==> src/rtl/reset_prompt_ctrl.sv <==
// "RESET?" prompt controller: debounces confirm/dismiss buttons, blinks the prompt while
// game_over is newly raised, and issues a one-cycle game_reset or dismissed pulse.
module reset_prompt_ctrl #(
  parameter int unsigned DEB_TICKS     = 4,
  parameter int unsigned BLINK_TICKS   = 30,
  parameter int unsigned TIMEOUT_TICKS = 600
) (
  input  logic clk,
  input  logic rst,
  input  logic tick,
  input  logic game_over,
  input  logic btn_yes,
  input  logic btn_no,
  output logic prompt_en,
  output logic game_reset,
  output logic dismissed,
  output logic busy
);

  localparam int unsigned DW = (DEB_TICKS > 1) ? $clog2(DEB_TICKS) : 1;
  localparam int unsigned BW = (BLINK_TICKS > 1) ? $clog2(BLINK_TICKS) : 1;
  localparam int unsigned TW = (TIMEOUT_TICKS > 1) ? $clog2(TIMEOUT_TICKS) : 1;

  typedef enum logic [1:0] {StIdle, StPrompt, StPulse, StRelease} state_e;

  state_e state_q, state_d;

  // Bit 0 is the confirm button, bit 1 the dismiss button.
  logic [1:0]    btn_raw;
  logic [1:0]    sync1_q, sync2_q;
  logic [1:0]    db_q;
  logic [1:0]    press_q;
  logic [DW-1:0] deb_cnt_q [2];

  logic [BW-1:0] blink_q, blink_d;
  logic [TW-1:0] tmo_q, tmo_d;
  logic          phase_q, phase_d;
  logic          go_q, armed_q, go_rise;

  assign btn_raw = {btn_no, btn_yes};

  always_ff @(posedge clk) begin
    if (rst) begin
      sync1_q <= '0;
      sync2_q <= '0;
      db_q    <= '0;
      press_q <= '0;
      for (int i = 0; i < 2; i++) deb_cnt_q[i] <= '0;
    end else begin
      sync1_q <= btn_raw;
      sync2_q <= sync1_q;
      press_q <= '0;
      if (tick) begin
        for (int i = 0; i < 2; i++) begin
          if (sync2_q[i] == db_q[i]) begin
            deb_cnt_q[i] <= '0;
          end else if (deb_cnt_q[i] == DW'(DEB_TICKS - 1)) begin
            deb_cnt_q[i] <= '0;
            db_q[i]      <= ~db_q[i];
            press_q[i]   <= ~db_q[i];  // only the 0->1 flip is an event
          end else begin
            deb_cnt_q[i] <= deb_cnt_q[i] + 1'b1;
          end
        end
      end
    end
  end

  // armed_q stays low until game_over has been seen low since reset, so a level
  // already high when reset is released never counts as a rising edge.
  always_ff @(posedge clk) begin
    if (rst) begin
      go_q    <= 1'b0;
      armed_q <= 1'b0;
    end else begin
      go_q    <= game_over;
      armed_q <= armed_q | ~game_over;
    end
  end

  assign go_rise = game_over & ~go_q & armed_q;

  always_ff @(posedge clk) begin
    if (rst) begin
      state_q <= StIdle;
      blink_q <= '0;
      tmo_q   <= '0;
      phase_q <= 1'b0;
    end else begin
      state_q <= state_d;
      blink_q <= blink_d;
      tmo_q   <= tmo_d;
      phase_q <= phase_d;
    end
  end

  always_comb begin
    state_d = state_q;
    blink_d = blink_q;
    tmo_d   = tmo_q;
    phase_d = phase_q;
    unique case (state_q)
      StIdle: begin
        if (go_rise) begin
          state_d = StPrompt;
          blink_d = '0;
          tmo_d   = '0;
          phase_d = 1'b1;
        end
      end
      StPrompt: begin
        if (tick) begin
          if (blink_q == BW'(BLINK_TICKS - 1)) begin
            blink_d = '0;
            phase_d = ~phase_q;
          end else begin
            blink_d = blink_q + 1'b1;
          end
          if (tmo_q == TW'(TIMEOUT_TICKS - 1)) tmo_d = '0;
          else                                 tmo_d = tmo_q + 1'b1;
        end
        if (press_q[1])                                   state_d = StRelease;
        else if (press_q[0])                              state_d = StPulse;
        else if (tick && tmo_q == TW'(TIMEOUT_TICKS - 1)) state_d = StPulse;
      end
      StPulse:   state_d = StRelease;
      StRelease: if (db_q == 2'b00) state_d = StIdle;
      default:   state_d = StIdle;
    endcase
  end

  assign prompt_en  = (state_q == StPrompt) & phase_q;
  assign game_reset = (state_q == StPulse);
  assign dismissed  = (state_q == StPrompt) & press_q[1];
  assign busy       = (state_q != StIdle);

endmodule

==> config.mk <==
export PLATFORM = asap7
export DESIGN_NAME = reset_prompt_ctrl
export DESIGN_NICKNAME = d
export VERILOG_FILES = /design/src/rtl/reset_prompt_ctrl.sv
export SDC_FILE = /design/constraint.sdc
export NUM_CORES = 1
export LEC_CHECK = 0
export BUFFER_PORTS_ARGS = -buffer_cell BUFx2_ASAP7_75t_R
export CAP_MARGIN = 40
export CORE_UTILIZATION = 60
export CORNER = BC
export CTS_CLUSTER_DIAMETER = 10
export DETAILED_ROUTE_END_ITERATION = 8
export PLACE_DENSITY = 0.79
export SLEW_MARGIN = 10
export SYNTH_ARGS = -nofsm -noshare
export SYNTH_HDL_FRONTEND = slang
export SYNTH_SLANG_ARGS = --single-unit
==> constraint.sdc <==
# times in ps, capacitances in fF
create_clock -name clk -period 510 [get_ports clk]
set_clock_uncertainty 10 [all_clocks]
set_input_delay 25.5 -clock clk [delete_from_list [all_inputs] [get_ports clk]]
set_output_delay 25.5 -clock clk [all_outputs]
set_load 5 [all_outputs]
==> asap7_excerpts/config.mk <==
# From asap7/config.mk (excerpt)
# A value set with ?= is a default, which the design's own settings replace.
export DONT_USE_CELLS          = *x1p*_ASAP7* *xp*_ASAP7*
export DONT_USE_CELLS          += SDF* ICG*
export IO_PLACER_H             ?= M4
export IO_PLACER_V             ?= M5
export MIN_ROUTING_LAYER       ?= M2
export MIN_CLK_ROUTING_LAYER   ?= M4
export MAX_ROUTING_LAYER       ?= M7
==> asap7_excerpts/tech.lef <==
# From asap7/lef/asap7_tech_1x_201209.lef (excerpt)
LAYER M2
  TYPE ROUTING ;
  DIRECTION HORIZONTAL ;
  WIDTH 0.018 ;
  PITCH 0.045 0.036 ;
END M2
LAYER M3
  TYPE ROUTING ;
  DIRECTION VERTICAL ;
  PITCH 0.036 ;
  WIDTH 0.018 ;
END M3
LAYER M4
  TYPE ROUTING ;
  DIRECTION HORIZONTAL ;
  PITCH 0.048 ;
  WIDTH 0.024 ;
END M4
LAYER M5
  TYPE ROUTING ;
  DIRECTION VERTICAL ;
  PITCH 0.048 ;
  WIDTH 0.024 ;
END M5
LAYER M6
  TYPE ROUTING ;
  DIRECTION HORIZONTAL ;
  PITCH 0.064 ;
  WIDTH 0.032 ;
END M6
LAYER M7
  TYPE ROUTING ;
  DIRECTION VERTICAL ;
  PITCH 0.064 ;
  WIDTH 0.032 ;
  TYPE ROUTING ;
  DIRECTION VERTICAL ;
END M7
# From asap7/lef/asap7sc7p5t_28_R_1x_220121a.lef (excerpt)
SITE asap7sc7p5t
  CLASS CORE ;
  SIZE 0.054 BY 0.270 ;
END asap7sc7p5t
==> asap7_excerpts/setRC.tcl <==
# From asap7/setRC.tcl (excerpt)
# kohm/um and fF/um, for estimates until the routed wires are extracted.
set_layer_rc -layer M2 -resistance 4.62311E-02 -capacitance 1.84542E-01
set_layer_rc -layer M3 -resistance 3.63251E-02 -capacitance 1.53955E-01
set_layer_rc -layer M4 -resistance 2.03083E-02 -capacitance 1.89434E-01
set_layer_rc -layer M5 -resistance 1.93005E-02 -capacitance 1.71593E-01
set_layer_rc -layer M6 -resistance 1.18619E-02 -capacitance 1.76146E-01
set_layer_rc -layer M7 -resistance 1.25311E-02 -capacitance 1.47030E-01
set_wire_rc -signal -resistance 3.23151E-02 -capacitance 1.73323E-01
set_wire_rc -clock -resistance 5.13971E-02 -capacitance 1.44549E-01
==> asap7_excerpts/cells.lib <==
/* Excerpt of the cell library that the flow read, with its values unchanged. It holds, for a
   selection of cell families, the type with the most total area after synthesis of run 1. It also
   covers part of the worst setup path after synthesis of run 1. Delay tables are given for some
   arcs of that path, cut to the rows and columns near its slews and loads. All files have the units
   and conditions of the first. Other cells, attributes and tables are omitted. */
/* asap7/lib/NLDM/asap7sc7p5t_OA_RVT_FF_nldm_211120.lib.gz */
library (asap7sc7p5t_OA_RVT_FF_nldm_211120) {
  delay_model : table_lookup;
  capacitive_load_unit (1,ff);
  leakage_power_unit : "1pW";
  time_unit : "1ps";
  voltage_unit : "1V";
  nom_temperature : 0;
  nom_voltage : 0.77;
  operating_conditions (PVT_0P77V_0C) {
    process : 1;
    temperature : 0;
    voltage : 0.77;
  }
  lu_table_template (delay_template_7x7_x1) {
    variable_1 : input_net_transition;
    variable_2 : total_output_net_capacitance;
  }
  cell (OA21x2_ASAP7_75t_R) {
    area : 0.10206;
    leakage_power () {
      value : 118.393;
    }
    pin (Y) {
      direction : output;
      function : "(A1 * B) + (A2 * B)";
    }
    pin (A1) {
      direction : input;
      capacitance : 0.618357;
    }
    pin (A2) {
      direction : input;
      capacitance : 0.64849;
    }
    pin (B) {
      direction : input;
      capacitance : 0.636321;
    }
  }
  cell (OAI21x1_ASAP7_75t_R) {
    area : 0.11664;
    pin (Y) {
      direction : output;
      function : "(!A1 * !A2) + (!B)";
      timing () {
        related_pin : "A2";
        timing_sense : negative_unate;
        timing_type : combinational;
        cell_rise (delay_template_7x7_x1) {
          index_1 ("5, 10");
          index_2 ("0.72, 1.44");
          values ( \
            "7.62249, 9.5004", \
            "8.79694, 10.7015" \
          );
        }
      }
    }
    pin (A1) {
      direction : input;
      capacitance : 1.23921;
    }
    pin (A2) {
      direction : input;
      capacitance : 1.07892;
    }
    pin (B) {
      direction : input;
      capacitance : 1.37889;
    }
  }
}
/* asap7/lib/NLDM/asap7sc7p5t_SIMPLE_RVT_FF_nldm_211120.lib.gz */
library (asap7sc7p5t_SIMPLE_RVT_FF_nldm_250407) {
  lu_table_template (delay_template_7x7) {
    variable_1 : input_net_transition;
    variable_2 : total_output_net_capacitance;
  }
  cell (AND2x2_ASAP7_75t_R) {
    area : 0.08748;
    cell_leakage_power : 91.3895;
    leakage_power () {
      value : 91.3895;
    }
    pin (Y) {
      direction : output;
      function : "(A * B)";
    }
    pin (A) {
      direction : input;
      capacitance : 0.565527;
    }
    pin (B) {
      direction : input;
      capacitance : 0.577011;
    }
  }
  cell (AND3x2_ASAP7_75t_R) {
    area : 0.10206;
    pin (Y) {
      direction : output;
      function : "(A * B * C)";
      timing () {
        related_pin : "C";
        timing_sense : positive_unate;
        timing_type : combinational;
        cell_rise (delay_template_7x7) {
          index_1 ("10, 20, 40");
          index_2 ("1.44, 2.88, 5.76");
          values ( \
            "21.5565, 24.4839, 29.3456", \
            "22.8341, 25.763, 30.6164", \
            "24.8464, 27.8319, 32.7705" \
          );
        }
      }
    }
    pin (A) {
      direction : input;
      capacitance : 0.654126;
    }
    pin (B) {
      direction : input;
      capacitance : 0.612335;
    }
    pin (C) {
      direction : input;
      capacitance : 0.645518;
    }
  }
  cell (OR5x1_ASAP7_75t_R) {
    area : 0.11664;
    pin (Y) {
      direction : output;
      function : "(A) + (B) + (C) + (D) + (E)";
      timing () {
        related_pin : "E";
        timing_sense : positive_unate;
        timing_type : combinational;
        cell_fall (delay_template_7x7) {
          index_1 ("10, 20, 40, 80");
          index_2 ("1.44, 2.88, 5.76, 11.52");
          values ( \
            "35.5111, 40.6736, 49.1681, 63.9006", \
            "36.968, 42.1233, 50.6051, 65.3382", \
            "39.3605, 44.5211, 53.0345, 67.7755", \
            "42.4702, 47.7857, 56.4203, 71.3412" \
          );
        }
      }
    }
    pin (A) {
      direction : input;
      capacitance : 0.56734;
    }
    pin (B) {
      direction : input;
      capacitance : 0.522478;
    }
    pin (C) {
      direction : input;
      capacitance : 0.520474;
    }
    pin (D) {
      direction : input;
      capacitance : 0.52088;
    }
    pin (E) {
      direction : input;
      capacitance : 0.561649;
    }
  }
}
/* asap7/lib/NLDM/asap7sc7p5t_SEQ_RVT_FF_nldm_220123.lib */
library (asap7sc7p5t_SEQ_RVT_FF_nldm_220123) {
  lu_table_template (delay_template_7x7) {
    variable_1 : input_net_transition;
    variable_2 : total_output_net_capacitance;
  }
  cell (DFFHQNx1_ASAP7_75t_R) {
    area : 0.2916;
    leakage_power () {
      value : 150.698;
    }
    pin (QN) {
      direction : output;
      function : "IQN";
      timing () {
        related_pin : "CLK";
        timing_sense : non_unate;
        timing_type : rising_edge;
        cell_fall (delay_template_7x7) {
          index_1 ("5, 10");
          index_2 ("2.88, 5.76, 11.52");
          values ( \
            "41.5655, 50.4255, 65.2031", \
            "43.095, 51.954, 66.7169" \
          );
        }
      }
    }
    pin (CLK) {
      direction : input;
      capacitance : 0.52201;
    }
    pin (D) {
      direction : input;
      capacitance : 0.62135;
    }
    ff (IQN,IQNN) {
      clocked_on : "CLK";
      next_state : "!D";
    }
  }
}
### Use of the excerpt's cells after synthesis of run 1

Instances and area
* DFFHQNx1: number 32, total area 9.331 sq um
* AND2x2: number 12, total area 1.050 sq um
* OA21x2: number 9, total area 0.919 sq um
* OAI21x1: number 5, total area 0.583 sq um
* OR5x1: number 2, total area 0.233 sq um
* AND3x2: number 1, total area 0.102 sq um
* types not in the excerpt (26): number 113, total area 10.352 sq um
* all cells: number 174, total area 22.570 sq um

### Worst setup path after synthesis of run 1, arc by arc

Ideal clock, no wire load.

* path type: reg2reg
* clock arrival at the launching flip-flop: 0.0 ps

Arc by arc
* DFFHQNx1: pins CLK->QN, transitions rise->fall, slew at the input 0.0 ps, fanout 4, load capacitance 4.08 fF, cell delay 43.7 ps, arrival at the output 43.7 ps
* OR5x1: pins E->Y, transitions fall->fall, slew at the input 30.3 ps, fanout 4, load capacitance 3.29 fF, cell delay 44.6 ps, arrival at the output 88.3 ps
* OR4x2: pins D->Y, transitions fall->fall, slew at the input 24.7 ps, fanout 3, load capacitance 2.30 fF, cell delay 36.4 ps, arrival at the output 124.7 ps
* OR2x2: pins B->Y, transitions fall->fall, slew at the input 14.5 ps, fanout 2, load capacitance 1.73 fF, cell delay 19.6 ps, arrival at the output 144.3 ps
* OAI21x1: pins A2->Y, transitions fall->rise, slew at the input 8.9 ps, fanout 1, load capacitance 0.65 fF, cell delay 8.3 ps, arrival at the output 152.7 ps
* AND3x2: pins C->Y, transitions rise->rise, slew at the input 10.3 ps, fanout 1, load capacitance 0.62 fF, cell delay 19.9 ps, arrival at the output 172.6 ps

* data arrival time: 172.6 ps
* required time: 484.8 ps
* path slack: 312.2 ps

==> flow_metrics.py, run 1 <==
metrics = {
    "run_status": {
        "status": "complete, no violations",
    },
    "floorplanning": {
        "dieArea_sq_um": 66.1,
        "start_util_pct": 62.3,
        "die_w_um": 8.13,
        "die_h_um": 8.13,
        "rows": 22,
        "ioPinCount": 10,
        "core_sq_um": 36.2,
    },
    "sta": {
        "tightest_slew_ps": 84.6,
        "setup_ws_ps": 285,
        "max_freq_mhz": 4440,
        "final.setup.tns_ps": 0,
        "whs_ps": 2.21,
        "fin_crit_ps": 225,
        "max_slew_margin_pct": 73.6,
        "hold_viol": 0,
        "drv_slew": 0,
        "setup_violations": 0,
        "rsz0062_at_grt": "no",
        "finalCritPeriodShare_pct": 44.1,
    },
    "route": {
        "top_layer": "M5",
        "drt-m2-wl_um": 146,
        "viasPerCell": 6.46,
        "drt-pass1-iter-count": 4,
        "wl_per_cell_um": 1.57,
        "wl_m3_um": 186,
        "drtIter0Drc": 35,
        "wl_m4_um": 25,
        "drc": 0,
        "vias": 1518,
        "drt_wl_total_um": 368,
        "ant_nets": 0,
    },
    "final_layout": {
        "fillers": 199,
        "nNetsFinal": 197,
        "seqCellArea_sq_um": 9.33,
        "layout-drive-gt1-share_pct": 35.1,
        "syn_to_final_growth_pct": 10.5,
        "multiInputGateArea_sq_um": 11.6,
        "antennaDiodeCount": 0,
    },
    "flow_run": {
        "maxCapViolCount": 0,
    },
    "setup_path": {
        "slowest_delay_ps": 67,
        "cp_top_family": "simple AND/OR/NAND/NOR gates",
        "cp_slowest_cell": "DFFHQNx1",
        "crit_type": "flip-flop to flip-flop",
        "critPathLaunchType": "flip-flop",
        "cp_max_fo": 16,
        "cp_cell_sequence": "INVx2 > OR3x2 > NAND2x1 > AND3x1 > OA21x2",
        "critPathRequiredTime_ps": 530,
        "worst-path-buf-inv": 1,
        "end_kind": "flip-flop",
        "cp.arrival_ps": 245,
    },
    "clock_tree": {
        "htree_levels": 2,
        "clkLatencyLatePin_ps": 37,
        "cts_inserted_buffers": 5,
        "cts.clk_slew.worst_paths_ps": 22,
        "tritoncts": "done",
        "clk_path_buf_depth": 2,
        "hold_buffers": 8,
        "cts_root_buf": "BUFx2",
        "cts_resized": 0,
        "postCtsSetupBuffers": 0,
        "clkSinkCount": 32,
    },
    "global_routing": {
        "grt_max_degree": 18,
        "grtUsageTotal_pct": 7.49,
        "overflow": 0,
        "grt_pass1_wl_um": 621,
        "first_global_vias": 1453,
    },
    "place": {
        "place.gp.congestion": 0.508,
        "hpwl_um": 265,
        "dp_slack_ps": 283,
        "io_buffers": 9,
    },
    "synth": {
        "synth.distinct_cells": 32,
        "avgSynthCellArea_sq_um": 0.130,
        "yosysWarningCount": 1,
        "ys_seq_area_share_pct": 41.3,
        "synthesis.nets": 180,
        "netlist_area_sq_um": 22.6,
        "syn_inst": 174,
        "ys_seq_elements": 32,
    },
    "power": {
        "power_density_nw_per_um2": 7590,
        "power.leakage_nw": 15.1,
        "peakVddDrop_mv": 1.96,
        "total_power_mw": 0.189,
    },
    "worst_hold_path": {
        "hp-class": "input port to flip-flop",
    },
}
==> cells by family after synthesis <==
logic type	count (synthesis)	share of synthesized area (%)
xor gates and xnor gates	5	3.55
DFF	32	41.3
AOI/OAI and AO/OA	35	16.7
and+or+nand+nor	74	30.9
buffers and inverters	28	7.43
==> worst register-to-register path: stages, from the launching register on <==
cell      delay, ps
DFFHQNx1         67
INVx2            16
OR3x2            47
NAND2x1          39
AND3x1           25
OA21x2           15
==> flip-flops by register name, summed over array words and instances, names as in the netlist <==
| signal | count |
|---|---|
| armed_q | 1 |
| phase_q | 1 |
| db_q | 2 |
| sync2_q | 2 |
| sync1_q | 2 |
| blink_q | 5 |
| go_q | 1 |
| tmo_q | 10 |
| state_q | 2 |
| deb_cnt_q | 4 |
| press_q | 2 |
==> report_power, final <==
part | switching, mW | internal, mW
logic | 0.0180 | 0.0137
clock network | 0.0313 | 0.0226
registers | 0.00524 | 0.0985
==> layout by cell type, fill, tap and decap left out, types with 2 or more instances in the layout <==
cell	netlist	routed
DFFHQNx1	32	32
BUFx2	3	22
INVx1	20	20
AND2x2	12	12
AND3x1	11	11
NAND2x1	10	10
NOR2x1	9	9
OR3x1	9	9
OA21x2	9	9
AO21x1	8	8
OA211x2	6	6
AND4x1	6	6
AOI21x1	5	5
OAI21x1	5	5
XOR2x2	4	4
OR2x2	4	4
OR4x1	3	3
OR5x1	2	2
BUFx4f	0	2
==> area by class of cell <==
cell class                 instances  share of cell area (%)
tap                               44                    5.14
clock buffer                       7                    2.40
timing repair buffer              17                    4.97
inverter                          21                    3.74
multi-input combinational        114                    46.3
sequential                        32                    37.4
==> per-layer routing <==
| metal | GRT usage [%] | up-vias |
|---|---|---|
| M5 | 3.41 | 0 |
| M2 | 16.1 | 832 |
| M4 | 2.43 | 14 |
| M3 | 14.7 | 50 |
| M6 | 0 | 0 |
| M1 | - | 622 |
| M7 | 0 | - |
==> Yosys cell counts <==
| library cell | instances | area share (%) |
|---|---|---|
| OA21x2 | 9 | 4.1 |
| NOR2x1 | 9 | 3.5 |
| AND2x4 | 1 | 0.65 |
| OR4x1 | 3 | 1.4 |
| AND3x1 | 11 | 4.3 |
| AND2x2 | 12 | 4.7 |
| INVx2 | 1 | 0.26 |
| OR3x2 | 1 | 0.45 |
| AO21x1 | 8 | 3.1 |
| BUFx2 | 3 | 0.97 |
| BUFx6f | 3 | 1.9 |
| AND3x2 | 1 | 0.45 |
| XOR2x2 | 4 | 2.8 |
| OAI21x1 | 5 | 2.6 |
| INVx1 | 20 | 3.9 |
| AOI21x1 | 5 | 2.6 |
| XNOR2x2 | 1 | 0.71 |
| AND5x1 | 1 | 0.52 |
| OA211x2 | 6 | 3.1 |
| OR5x1 | 2 | 1.0 |
| NAND2x1 | 10 | 3.9 |
| BUFx3 | 1 | 0.39 |
| NAND2x2 | 1 | 0.65 |
| OR4x2 | 1 | 0.52 |
| OR3x4 | 1 | 0.58 |
| AOI22x1 | 1 | 0.65 |
| OAI22x1 | 1 | 0.65 |
| NOR3x1 | 1 | 0.71 |
| OR3x1 | 9 | 3.5 |
| AND4x1 | 6 | 2.7 |
| DFFHQNx1 | 32 | 41 |
| OR2x2 | 4 | 1.6 |
==> final timing paths <==
| path | startpoint | end | slack, ps | depth (start not counted) |
|---|---|---|---|---|
| setup / recovery | state_q[1]$_SDFFE_PP0P_ | tmo_q[6]$_SDFFE_PP0P_ | 285 | 5 |
| hold / removal | game_over | go_q$_SDFF_PP0_ | 2 | 3 |
| setup reg to reg | state_q[1]$_SDFFE_PP0P_ | tmo_q[6]$_SDFFE_PP0P_ | 285 | 5 |
| hold reg to reg | sync1_q[0]$_SDFF_PP0_ | sync2_q[0]$_SDFF_PP0_ | 21 | 1 |
==> stage by stage <==
stage	utilization, %	cells	area (sq um)
after floorplan	-	174	22.6
after global placement	65.6	220	23.8
after CTS	68.8	235	24.9
after global routing	68.8	235	24.9
after detailed placement	65.6	220	23.8
final	68.8	235	24.9
(Power assumes the default switching activity.)
==> run 2, diff against run 1 <==
ABC_AREA = 1   (was not set)
CORE_UTILIZATION = 54   (was 60)
PLACE_DENSITY = 0.75   (was 0.79)
clock period = 190 ps   (was 510 ps; I/O delays follow)
==> run 2 against run 1 <==
Effect of this change:
- die area increased by 14%
- routed wire length shrank 2.4%
- count of clock-buffer cells in the layout did not move
- total power increased to 3.5 times the previous value
- register-to-register slack worse by 280 ps
- fmax is 22% higher
- core utilization decreased by 1.2 points
- via count is 1.5% higher
- global-route usage fell by 0.93 points
==> flow_metrics.py, run 2 <==
metrics = {
    "clock_tree": {
        "cts_inserted_buffers": 5,
        "cts_root_buf": "BUFx2",
        "htree_levels": 2,
        "cts.clk_slew.worst_paths_ps": 26,
        "tritoncts": "done",
        "clkSinkCount": 32,
        "clkLatencyLatePin_ps": 39,
        "postCtsSetupBuffers": 0,
        "clk_path_buf_depth": 2,
    },
    "synth": {
        "synth_compound_area_share_pct": 18.5,
        "ys.flop_type": "DFFHQNx1",
        "yosysMostFrequentCell": "DFFHQNx1",
        "avgSynthCellArea_sq_um": 0.128,
        "synth_top_area_cell": "DFFHQNx1",
        "synth_xor_area_share_pct": 2.66,
        "ys_seq_elements": 32,
        "synthArstFlopShare_pct": 0,
        "synth.distinct_cells": 26,
        "synth_adder_area_share_pct": 0,
        "ys_seq_area_share_pct": 38.7,
        "synthSimpleGateAreaFrac_pct": 32.6,
        "syn_inst": 189,
        "synth_area_leaders": "DFFHQNx1, NOR2x1, NAND2x1, INVx1, AOI21x1",
        "netlist_area_sq_um": 24.1,
        "synthesis.nets": 195,
        "synth_comb_area_leader": "simple AND/OR/NAND/NOR gates",
        "synth_top_cell_area_share_pct": 38.7,
        "yosysWarningCount": 1,
        "ys_top_cells_by_count": "DFFHQNx1, NOR2x1, INVx1",
    },
    "final_layout": {
        "nNetsFinal": 233,
        "layout-drive-gt1-share_pct": 32.5,
        "final_cell_mix": "DFFHQNx1, BUFx2, NOR2x1",
        "antennaDiodeCount": 0,
        "top_regs": "tmo_q (10), blink_q (5), deb_cnt_q (4)",
        "final_common_cell": "DFFHQNx1",
        "postLayoutCoreUtil_pct": 67.6,
        "top_register": "tmo_q",
        "instances_no_fill": 276,
        "syn_to_final_growth_pct": 20.7,
        "largest_register_ffs": 10,
    },
    "route": {
        "drtIter0Drc": 17,
        "wl_per_cell_um": 1.30,
        "viasPerCell": 5.58,
        "drt-pass1-iter-count": 2,
        "ant_nets": 0,
        "drc": 0,
        "drt_wl_total_um": 359,
        "vias": 1541,
    },
    "floorplanning": {
        "ioPinCount": 10,
        "rows": 24,
        "start_util_pct": 56.1,
        "die_h_um": 8.68,
        "core_sq_um": 43.0,
        "die_w_um": 8.68,
        "dieArea_sq_um": 75.4,
    },
    "place": {
        "hpwl_um": 279,
        "place_inst": 253,
        "dp_slack_ps": 4.20,
        "place.gp.congestion": 0.516,
        "io_buffers": 9,
    },
    "global_routing": {
        "grt_use_m2_pct": 11.7,
        "grt_max_degree": 13,
        "overflow": 0,
        "first_global_vias": 1631,
        "grt.m4_usage_pct": 2.65,
        "m3_usage_pct": 14.7,
        "grtUsageTotal_pct": 6.56,
        "top_usage_layer": "M3",
        "grt_pass1_wl_um": 634,
    },
    "setup_path": {
        "end_kind": "flip-flop",
        "critPathLaunchType": "flip-flop",
        "slowest_delay_ps": 54,
        "crit_top_cell": "NAND2x1",
        "critPathRequiredTime_ps": 211,
        "crit_type": "flip-flop to flip-flop",
        "cp.arrival_ps": 205,
        "cp_cell_sequence": "AND2x2 > NAND2x1 > NAND2x2 > BUFx3 > NAND2x1 > XOR2x2 > NOR2x1",
        "cp_max_fo": 6,
        "cp_slowest_cell": "DFFHQNx2",
    },
    "power": {
        "p_seq_share_pct": 43.5,
        "comb_power_share_pct": 13.7,
        "swShare_pct": 25.1,
        "internal-power_mw": 0.494,
        "power.leakage_nw": 17.8,
        "clkPwrFrac_pct": 42.9,
        "switchingPower_mw": 0.166,
        "power_density_nw_per_um2": 22600,
        "peakVddDrop_mv": 4.95,
    },
    "sta": {
        "hold_viol": 0,
        "finalCritPeriodShare_pct": 96.8,
        "final.setup.tns_ps": 0,
        "max_freq_mhz": 5440,
        "rsz0062_at_grt": "no",
        "max_slew_margin_pct": 84.5,
        "drv_slew": 0,
        "whs_ps": 3.30,
        "tightest_slew_ps": 49.5,
        "fin_crit_ps": 184,
        "setup_ws_ps": 6.05,
        "setup_violations": 0,
    },
    "worst_hold_path": {
        "hp-class": "input port to flip-flop",
    },
    "flow_run": {
        "maxCapViolCount": 0,
    },
    "run_status": {
        "status": "complete, no violations",
    },
}
## run 2: changes by cell type after synthesis, sizes merged, moves of 4 or more
cell / previous run / this run
INV: 21 / 30
BUF: 7 / 3
NAND2: 11 / 21
OA21: 9 / 5
NOR2: 9 / 30
NAND3: 0 / 5
AND2: 13 / 9
AND4: 6 / 2
AOI21: 5 / 10
OR3: 11 / 0
AOI211: 0 / 4
## run 2: worst paths after layout
kind	start	endpoint	slack (ps)	depth (start not counted)
setup / recovery	state_q[0]$_SDFFE_PP0P_	tmo_q[4]$_SDFFE_PP0P_	6	7
hold / removal	game_over	armed_q$_SDFF_PP0_	3	5
setup reg to reg	state_q[0]$_SDFFE_PP0P_	tmo_q[4]$_SDFFE_PP0P_	6	7
hold reg to reg	sync1_q[0]$_SDFF_PP0_	sync2_q[0]$_SDFF_PP0_	22	1
## run 2: kinds of logic after synthesis
kind of cell / count (synthesis)
XOR/XNOR: 4
flip-flops: 32
AO/OA/AOI/OAI: 39
AND/OR/NAND/NOR: 81
buffers and inverters: 33
## run 2: repair_timing
item                                    in CTS  in global routing
hold buffers                                15                  0
hold endpoints to repair                    18                  0
resized for setup                            0                  2
endpoints found under the setup margin       0                  2
## run 2: critical path, delay by kind of cell (launching register included)
kind,cells,cell delay [ps]
buf+inv,1,21
xor+xnor,1,20
simple gates,5,68
flops,1,54
## run 2: stage by stage
stage	instance area (sq um)	power [mW]
global placement	26.7	0.378
CTS	29.1	0.660
finish	29.1	0.659
floorplan	24.1	0.369
global route	29.1	0.673
detailed placement	26.7	0.380
## run 2: metal layers
layer / up-vias / wire [um] / share of wire [%]
M5: 0 / 11 / 3.1
M4: 14 / 18 / 5.0
M1: 680 / - / -
M7: - / 0 / 0
M3: 42 / 196 / 55
M6: 0 / 0 / 0
M2: 805 / 133 / 37
## run 2: power groups by stage
stage	Clock (mW)	Combinational, mW	Sequential [mW]
after floorplan	0	0.0730	0.296
after global placement	0	0.0818	0.296
after detailed placement	0	0.0835	0.297
after CTS	0.284	0.0900	0.286
after global routing	0.291	0.0943	0.288
final	0.283	0.0901	0.287
## run 2: area by class of cell
| type | count | area, sq um |
|---|---|---|
| Timing Repair Buffer | 34 | 2.62 |
| Clock inverter | 1 | 0.102 |
| Clock buffer | 7 | 1.24 |
| Inverter | 30 | 1.43 |
| Sequential cell | 32 | 9.35 |
| Tap cell | 48 | 1.40 |
| Fill cell | 218 | 13.9 |
| Multi-Input combinational cell | 124 | 13.0 |
==> run 3, diff against run 2 <==
CORE_MARGIN = 1   (was not set)
CTS_BUF_LIST = BUFx8_ASAP7_75t_R BUFx16f_ASAP7_75t_R   (was not set)
==> run 3 against run 2 <==
Effect of this change:
- total power is 6.6% higher
- sequential power about the same
- routed wire length down 1.7%
- first-iteration DRC count shrank 18%
- clock power increased by 14%
- cell count down 0.72%
- sequential cell count stayed put
- core utilization grew 0.24 points
- largest power group is now the clock network
- highest routed layer unchanged
==> flow_metrics.py, run 3 (synthesis gave the netlist of run 2 again) <==
metrics = {
    "final_layout": {
        "final_cell_mix": "DFFHQNx1, NOR2x1, INVx1",
        "fin_area_sq_um": 29.2,
        "syn_to_final_growth_pct": 21.1,
        "multiInputGateArea_sq_um": 13.0,
        "layout-drive-gt1-share_pct": 31.0,
        "fillers": 219,
        "seqCellArea_sq_um": 9.33,
        "top_regs": "tmo_q (10), blink_q (5), deb_cnt_q (4)",
        "antennaDiodeCount": 0,
        "largest_register_ffs": 10,
        "final_common_cell": "DFFHQNx1",
        "top_register": "tmo_q",
        "nNetsFinal": 231,
    },
    "clock_tree": {
        "tritoncts": "done",
        "cts_inserted_buffers": 5,
        "htree_levels": 2,
        "cts.clk_slew.worst_paths_ps": 12,
        "clk_path_buf_depth": 2,
        "clkLatencyLatePin_ps": 36,
        "cts_resized": 0,
        "clkSinkCount": 32,
        "cts_root_buf": "BUFx8",
    },
    "floorplanning": {
        "dieArea_sq_um": 75.4,
        "core_sq_um": 43.0,
        "start_util_pct": 56.1,
        "rows": 24,
        "die_w_um": 8.68,
        "ioPinCount": 10,
        "die_h_um": 8.68,
    },
    "setup_path": {
        "cp_top_family": "simple AND/OR/NAND/NOR gates",
        "cp_max_fo": 6,
        "slowest_delay_ps": 50,
        "cp_cell_sequence": "AND2x2 > NAND2x1 > NAND2x2 > BUFx3 > NAND2x1 > XOR2x2 > NOR2x1",
        "cp.arrival_ps": 200,
        "end_kind": "flip-flop",
        "worst-path-buf-inv": 1,
        "cp_slowest_cell": "DFFHQNx1",
        "critPathRequiredTime_ps": 208,
        "crit_top_cell": "NAND2x1",
        "reg2reg_slack_ps": 8,
        "critPathLaunchType": "flip-flop",
        "crit_type": "flip-flop to flip-flop",
    },
    "sta": {
        "rsz0062_at_grt": "no",
        "hold_viol": 0,
        "max_slew_margin_pct": 84.3,
        "tightest_slew_ps": 50.1,
        "finalCritPeriodShare_pct": 95.8,
        "setup_violations": 0,
        "fin_crit_ps": 182,
        "final.setup.tns_ps": 0,
        "max_freq_mhz": 5490,
        "drv_slew": 0,
    },
    "global_routing": {
        "grt_max_degree": 13,
        "overflow": 0,
        "grtUsageTotal_pct": 6.44,
        "first_global_vias": 1609,
        "grt_pass1_wl_um": 625,
    },
    "route": {
        "vias": 1538,
        "wl_per_cell_um": 1.29,
        "viasPerCell": 5.61,
        "drc": 0,
        "drt-pass1-iter-count": 2,
        "wl_m4_um": 18,
        "drtIter0Drc": 14,
        "drt-m2-wl_um": 135,
        "ant_nets": 0,
        "top_layer": "M5",
        "wl_m3_um": 189,
        "drt_wl_total_um": 353,
    },
    "place": {
        "dpl_cell_area_sq_um": 26.7,
        "place.gp.congestion": 0.516,
        "hpwl_um": 279,
        "io_buffers": 9,
    },
    "run_status": {
        "status": "complete, no violations",
    },
    "worst_hold_path": {
        "hp-class": "input port to flip-flop",
    },
    "flow_run": {
        "maxCapViolCount": 0,
    },
    "power": {
        "peakVddDrop_mv": 5.20,
        "power.leakage_nw": 17.9,
        "power_density_nw_per_um2": 24000,
    },
}
## run 3: routing by layer
layer  track usage, %  vias up
M1                  -      676
M2               11.7      809
M3               14.1       40
M4               2.81       13
M5               2.55        0
M6                  0        0
M7                  0        -
## run 3: cell type report
| cell class | count | share of cell area, % |
|---|---|---|
| Sequential cell | 32 | 31.9 |
| Clock inverter | 1 | 0.349 |
| Timing Repair Buffer | 32 | 8.48 |
| Inverter | 30 | 4.84 |
| Tap cell | 48 | 4.79 |
| Multi-Input combinational cell | 124 | 44.4 |
| Clock buffer | 7 | 5.19 |
## run 3: final timing paths
kind | to | startpoint | cells past startpoint
max | tmo_q[4]$_SDFFE_PP0P_ | state_q[0]$_SDFFE_PP0P_ | 7
min | armed_q$_SDFF_PP0_ | game_over | 5
max reg2reg | tmo_q[4]$_SDFFE_PP0P_ | state_q[0]$_SDFFE_PP0P_ | 7
min reg2reg | sync2_q[0]$_SDFF_PP0_ | sync1_q[0]$_SDFF_PP0_ | 1
## run 3: where the power goes
| part | total, mW | internal (mW) | switching [mW] |
|---|---|---|---|
| Sequential | 0.289 | 0.278 | 0.0108 |
| Clock | 0.324 | 0.217 | 0.107 |
| Combinational | 0.0892 | 0.0377 | 0.0515 |
## run 3: what timing repair did
action                                 4_1_cts  5_1_grt
hold buffers                                13        0
setup buffers                                0        0
endpoints found under the hold margin       12        0
## run 3: through the flow
step	worst slack, ps	power (mW)	utilization, %	hold slack (ps)	instances
global route	3.99	0.717	67.9	8.27	274
detailed placement	4.20	0.380	61.9	13.4	253
finish	7.92	0.702	67.9	8.97	274
CTS	8.42	0.705	67.9	8.11	274
floorplan	2.96	0.369	-	0.883	189
global placement	7.29	0.378	61.9	13.4	253
## run 3: worst min-delay path, cell delays in order
cell,delay (ps)
BUFx2,10
BUFx2,12
BUFx2,12
INVx1,6
OA21x2,16
